===== src/rtl/delay_chain_pkg.sv =====
// Shared types and helpers for the programmable delay line.
//   dc_state_e : controller state (FILL while the line refills, RUN when valid)
//   len_ok     : range check for a requested delay (1..max_len)
//   ptr_sub    : modular pointer subtraction, no power-of-2 assumption
package delay_chain_pkg;

  typedef enum logic {
    FILL = 1'b0,
    RUN  = 1'b1
  } dc_state_e;

  // Requested delay is legal when 1 <= len <= max_len.
  function automatic logic len_ok(input int unsigned len, input int unsigned max_len);
    return (len != 0) && (len <= max_len);
  endfunction

  // (ptr - off) mod max_len; callers guarantee ptr < max_len and off < max_len.
  function automatic int unsigned ptr_sub(input int unsigned ptr,
                                          input int unsigned off,
                                          input int unsigned max_len);
    return (ptr >= off) ? (ptr - off) : (ptr + max_len - off);
  endfunction

endpackage


===== src/rtl/delay_chain_ctrl_ram.sv =====
// Simple dual-port RAM: synchronous write, combinational read, no reset.
// Ports:
//   clk   : write clock
//   we    : write enable
//   waddr : write address
//   wdata : write data
//   raddr : read address
//   rdata : read data (combinational)
module dc_sdp_ram #(
  parameter  int unsigned DW    = 8,
  parameter  int unsigned DEPTH = 16,
  localparam int unsigned AW    = $clog2(DEPTH)
) (
  input  logic          clk,
  input  logic          we,
  input  logic [AW-1:0] waddr,
  input  logic [DW-1:0] wdata,
  input  logic [AW-1:0] raddr,
  output logic [DW-1:0] rdata
);

  logic [DW-1:0] mem [DEPTH];

  // Write port
  always_ff @(posedge clk) begin
    if (we) mem[waddr] <= wdata;
  end

  // Read port, sees the old contents during a write cycle
  assign rdata = mem[raddr];

endmodule


===== src/rtl/delay_chain_ctrl.sv =====
// Runtime-programmable memory-based delay line with fill tracking.
// A circular buffer is written every enabled cycle; the read address trails the
// write pointer by (len-1). After a delay change the line refills and dout_vld
// stays low until every sample in the window belongs to the new delay.
// Ports:
//   clk, rst_n : clock, asynchronous active-low reset
//   en         : advance the line by one sample
//   din        : sample input
//   cfg_len    : requested delay (1..MAX_LEN)
//   cfg_load   : strobe applying cfg_len
//   cfg_err    : one-cycle pulse for an out-of-range cfg_len
//   cfg_busy   : high while refilling
//   dout       : delayed sample, zero while dout_vld is low
//   dout_vld   : dout is a genuine sample delayed by exactly len
module delay_chain_ctrl
  import delay_chain_pkg::*;
#(
  parameter  int unsigned DW      = 8,
  parameter  int unsigned MAX_LEN = 16,
  parameter  int unsigned DEF_LEN = 5,
  localparam int unsigned AW      = $clog2(MAX_LEN)
) (
  input  logic          clk,
  input  logic          rst_n,
  input  logic          en,
  input  logic [DW-1:0] din,
  input  logic [AW:0]   cfg_len,
  input  logic          cfg_load,
  output logic          cfg_err,
  output logic          cfg_busy,
  output logic [DW-1:0] dout,
  output logic          dout_vld
);

  localparam int unsigned LW = AW + 1;

  dc_state_e     state_q, state_d;
  logic [AW-1:0] wr_ptr_q, wr_ptr_d, rd_addr;
  logic [LW-1:0] len_q, len_d, cnt_q, cnt_d, cnt_inc;
  logic [DW-1:0] ram_rdata, rd_data, dout_d;
  logic          vld_d, err_d, busy_d, load_ok;

  // Read trails the write pointer by len-1 entries, modulo MAX_LEN
  assign rd_addr = AW'(ptr_sub(32'(wr_ptr_q), 32'(len_q) - 32'd1, MAX_LEN));
  // len==1 degenerates to a plain register: bypass the RAM
  assign rd_data = (len_q == LW'(1)) ? din : ram_rdata;
  assign cnt_inc = cnt_q + LW'(1);

  dc_sdp_ram #(
    .DW    (DW),
    .DEPTH (MAX_LEN)
  ) u_ram (
    .clk   (clk),
    .we    (en),
    .waddr (wr_ptr_q),
    .wdata (din),
    .raddr (rd_addr),
    .rdata (ram_rdata)
  );

  // State register
  always_ff @(posedge clk or negedge rst_n) begin
    if (!rst_n) state_q <= FILL;
    else        state_q <= state_d;
  end

  // Next-state and output logic
  always_comb begin
    state_d  = state_q;
    len_d    = len_q;
    cnt_d    = cnt_q;
    wr_ptr_d = wr_ptr_q;
    dout_d   = dout;
    vld_d    = dout_vld;
    err_d    = 1'b0;
    load_ok  = cfg_load && len_ok(32'(cfg_len), MAX_LEN);

    if (cfg_load && !load_ok) err_d = 1'b1;

    if (en) wr_ptr_d = (wr_ptr_q == AW'(MAX_LEN - 1)) ? '0 : wr_ptr_q + AW'(1);

    if (load_ok) begin
      // New delay: discard the window and start counting afresh
      len_d   = cfg_len;
      state_d = FILL;
      cnt_d   = '0;
      dout_d  = '0;
      vld_d   = 1'b0;
      if (en) begin
        cnt_d = LW'(1);
        if (cfg_len == LW'(1)) begin
          state_d = RUN;
          vld_d   = 1'b1;
          dout_d  = din;
        end
      end
    end else if (en) begin
      unique case (state_q)
        FILL: begin
          cnt_d = cnt_inc;
          if (cnt_inc == len_q) begin
            state_d = RUN;
            vld_d   = 1'b1;
            dout_d  = rd_data;
          end else begin
            dout_d  = '0;
          end
        end
        RUN: begin
          vld_d  = 1'b1;
          dout_d = rd_data;
        end
        default: state_d = FILL;
      endcase
    end

    busy_d = (state_d == FILL);
  end

  // Datapath and output registers
  always_ff @(posedge clk or negedge rst_n) begin
    if (!rst_n) begin
      len_q    <= LW'(DEF_LEN);
      cnt_q    <= '0;
      wr_ptr_q <= '0;
      dout     <= '0;
      dout_vld <= 1'b0;
      cfg_err  <= 1'b0;
      cfg_busy <= 1'b1;
    end else begin
      len_q    <= len_d;
      cnt_q    <= cnt_d;
      wr_ptr_q <= wr_ptr_d;
      dout     <= dout_d;
      dout_vld <= vld_d;
      cfg_err  <= err_d;
      cfg_busy <= busy_d;
    end
  end

endmodule


===== config.mk =====
export PLATFORM = ihp-sg13g2
export DESIGN_NAME = delay_chain_ctrl
export DESIGN_NICKNAME = d
export VERILOG_FILES = /design/src/rtl/delay_chain_pkg.sv /design/src/rtl/delay_chain_ctrl_ram.sv /design/src/rtl/delay_chain_ctrl.sv
export SDC_FILE = /design/constraint.sdc
export NUM_CORES = 1
export LEC_CHECK = 0
export CAP_MARGIN = 0
export CORE_ASPECT_RATIO = 0.6
export CORE_UTILIZATION = 50
export CTS_BUF_LIST = sg13g2_buf_16
export DETAILED_ROUTE_END_ITERATION = 8
export DONT_BUFFER_PORTS = 1
export GPL_TIMING_DRIVEN = 0
export PLACE_DENSITY = 0.69
export SLEW_MARGIN = 20
export SYNTH_ARGS = -nofsm -noshare
export SYNTH_HDL_FRONTEND = slang
export SYNTH_SLANG_ARGS = --single-unit

===== constraint.sdc =====
create_clock -name clk -period 3.9 [get_ports clk]
set_input_delay 0.78 -clock clk [delete_from_list [all_inputs] [get_ports clk]]
set_output_delay 0.78 -clock clk [all_outputs]
set_load 0.1 [all_outputs]

==> metrics.yaml <==
outcome:
  status: "finished with violations"
  violations: "fanout limit"
synth:
  synth_area_leaders: "dfrbpq_1 52%, mux2_1 21%, mux4_1 3.9%, nand2_1 2.4%, buf_1 2.2%"
  yosysWarningCount: 1
  yosysTopAreaCell: "dfrbpq_1"
  yosysUniqueCellTypes: 33
  syn_avg_cell_area_um2: 21.37
  post-synth-top-area-fraction_pct: 51.93
  seq_area_frac_synth_pct: 51.93
  synth_ff_type: "dfrbpq_1"
  synth.most_common_cell: "mux2_1"
  ys_ff_latch: 154
  synth_common_cells: "166 x mux2_1, 154 x dfrbpq_1, 48 x nand2_1, 44 x buf_1, 36 x nor2_1"
  synth_area_um2: 14530
  syn_inst: 680
floorplanning:
  pin_count: 28
  die_w_um: 255.1
  core_um2: 28190
  start_util_pct: 51.54
  nWellTaps: 0
  rows: 34
  dieArea_um2: 42610
  fp.dieH_um: 167.0
job:
  cap_viol_max_count: 0
layout:
  drive_above_1_share_pct: 8.407
  fin_util_pct: 63.89
  stdcell_count: 904
  synthToLayoutAreaGrowth_pct: 23.96
  layout.nets: 917
  num_antenna_cells: 0
grt:
  antenna_found_initial: 0
  grt_start_max_net_pins: 27
  grt.total_usage_pct: 9.600
  grt-ovfl-total: 0
  grt_pass1_vias: 6263
  grt_pass1_wl_um: 46560
cts:
  cts_resized: 0
  ctsHoldBuffers: 0
  post-cts-setup-buffers: 0
  insertion_delay_ns: 0.29
  root_buffer: "buf_16"
  clock_sinks: 154
  cts.htree.levels: 5
  cts_buffers: 49
  cts_tree: "done"
  clk_pin_slew_ns: 0.02
  ctsLongestPathBuffers: 3
drt:
  drc: 0
  wl_per_cell_um: 33.40
  wl_metal4_um: 650
  metal3_length_um: 15210
  drtIter0Drc: 288
  viasPerCell: 6.305
  ant_nets: 0
  wl_metal2_um: 14260
  vias: 5700
  first_pass_iters: 4
  drt-total-wl_um: 30200
timing:
  slew_viol_final: 0
  worstMarginPinSlew_ns: 0.5112
  period_share_pct: 67.68
  hold_viol: 0
  whs_ns: 0.3124
  setup_viol: 0
  finClkSkew_ns: 0.004982
  rsz0062_at_grt: "no"
  max_slew_margin_pct: 79.61
  setup_tns_ns: 0
  drv_fanout: 1
  clock.fmax_ghz: 0.3789
  post-route-min-period_ns: 2.639
critical_path:
  cp.required_ns: 4.06
  crit_fanout: 8
  cp-start-kind: "register"
  cp_data_arrival_time_ns: 2.80
  cp-end-kind: "register"
  critical_path_class: "register to register"
place:
  placed_cells: 849
  io_buffers: 0
  gp_congestion: 0.4702
  hpwl_um: 23120
min_path:
  hp-class: "register to register"
power:
  powerDensity_nw_per_um2: 459.4
  power_leakage_nw: 788.3
  finalPower_mw: 8.274
  vdd_drop_max_mv: 4.023
## metrics by stage
step | setup WS, ns | area, um2
2_1_floorplan | 1.846 | 15450
3_3_place_gp | 1.649 | 15450
3_5_place_dp | 1.245 | 15760
4_1_cts | 1.244 | 18010
5_1_grt | 1.078 | 18010
6_report | 1.261 | 18010
## state kept, by name (all words and copies together) (netlist names)
signal / flops
u_ram.mem: 128
dout: 8
cnt_q: 5
len_q: 5
wr_ptr_q: 4
cfg_busy: 1
cfg_err: 1
dout_vld: 1
state_q: 1
## kinds of logic (layout without fill, tap and decap cells)
kind of cell / after synthesis / in the layout / share of synthesized area (%)
flip-flops: 154 / 154 / 51.93
AO/OA/AOI/OAI: 101 / 101 / 7.851
AND/OR/NAND/NOR: 152 / 152 / 9.104
other: 1 / 128 / 0.04995
buffers and inverters: 73 / 170 / 4.608
multiplexers: 181 / 181 / 24.66
XOR/XNOR: 18 / 18 / 1.798
## metal layers
layer / GRT usage [%] / vias to the layer above / part of all wire, %
Metal5: 0.08090 / - / 0.24
Metal4: 0.05099 / 4 / 2.2
Metal1: - / 2885 / -
Metal3: 17.53 / 122 / 50
Metal2: 21.00 / 2689 / 47
## layout by cell type, fill, tap and decap left out, types with 4 or more instances in the layout
cell type,count
mux2_1,166
dfrbpq_1,154
tiehi,128
buf_1,86
buf_16,50
nand2_1,48
nor2_1,36
a21o_1,25
a21oi_1,24
a221oi_1,19
buf_2,17
a22oi_1,17
o21ai_1,16
mux4_1,15
inv_1,11
or2_1,10
nor2b_1,9
xnor2_1,9
xor2_1,9
nor3_1,9
nand2b_1,9
nand3b_1,9
nor4_1,4
buf_8,4
## final cells by class
class                      count  area (um2)
clock buffer                  49        2223
timing repair buffer          42       304.8
tie                          128       929.0
multi-input combinational    452        6309
sequential                   154        7544
buffer                        68       642.3
fill                        1265       10180
inverter                       5       27.22
clock inverter                 6       32.66
## path summary, 6_finish.rpt
path | start | end | slack, ns | cells past startpoint
max in group asynchronous | rst_n | wr_ptr_q[1]$_DFFE_PN0P_ | 3.27 | 0
worst min register to register | u_ram.mem[2][1]$_DFFE_PP_ | u_ram.mem[2][1]$_DFFE_PP_ | 0.31 | 1
worst min-delay path | u_ram.mem[2][1]$_DFFE_PP_ | u_ram.mem[2][1]$_DFFE_PP_ | 0.31 | 1
worst max register to register | len_q[1]$_DFFE_PN0P_ | dout[5]$_DFFE_PN0P_ | 1.26 | 13
worst max-delay path | len_q[1]$_DFFE_PN0P_ | dout[5]$_DFFE_PN0P_ | 1.26 | 13
min in group asynchronous | rst_n | dout[4]$_DFFE_PN0P_ | 0.59 | 0
## where the power goes
group          switching [mW]  internal [mW]  total (mW)
clock network           0.658           1.82        2.48
registers               0.370           3.13        3.50
logic                    1.09           1.21        2.30
total                    2.12           6.16        8.27
## critical path, cell delays in order, from the launching register on
cell and delay [ns]:
dfrbpq_1 0.21, buf_16 0.09, buf_1 0.15, xnor2_1 0.16, buf_8 0.11, buf_1 0.23
xnor2_1 0.50, buf_8 0.19, buf_1 0.26, mux4_1 0.19, nand2_1 0.07, a221oi_1 0.20
o21ai_1 0.10, nand3b_1 0.06
Note: power is estimated with default switching activity, not from simulation.
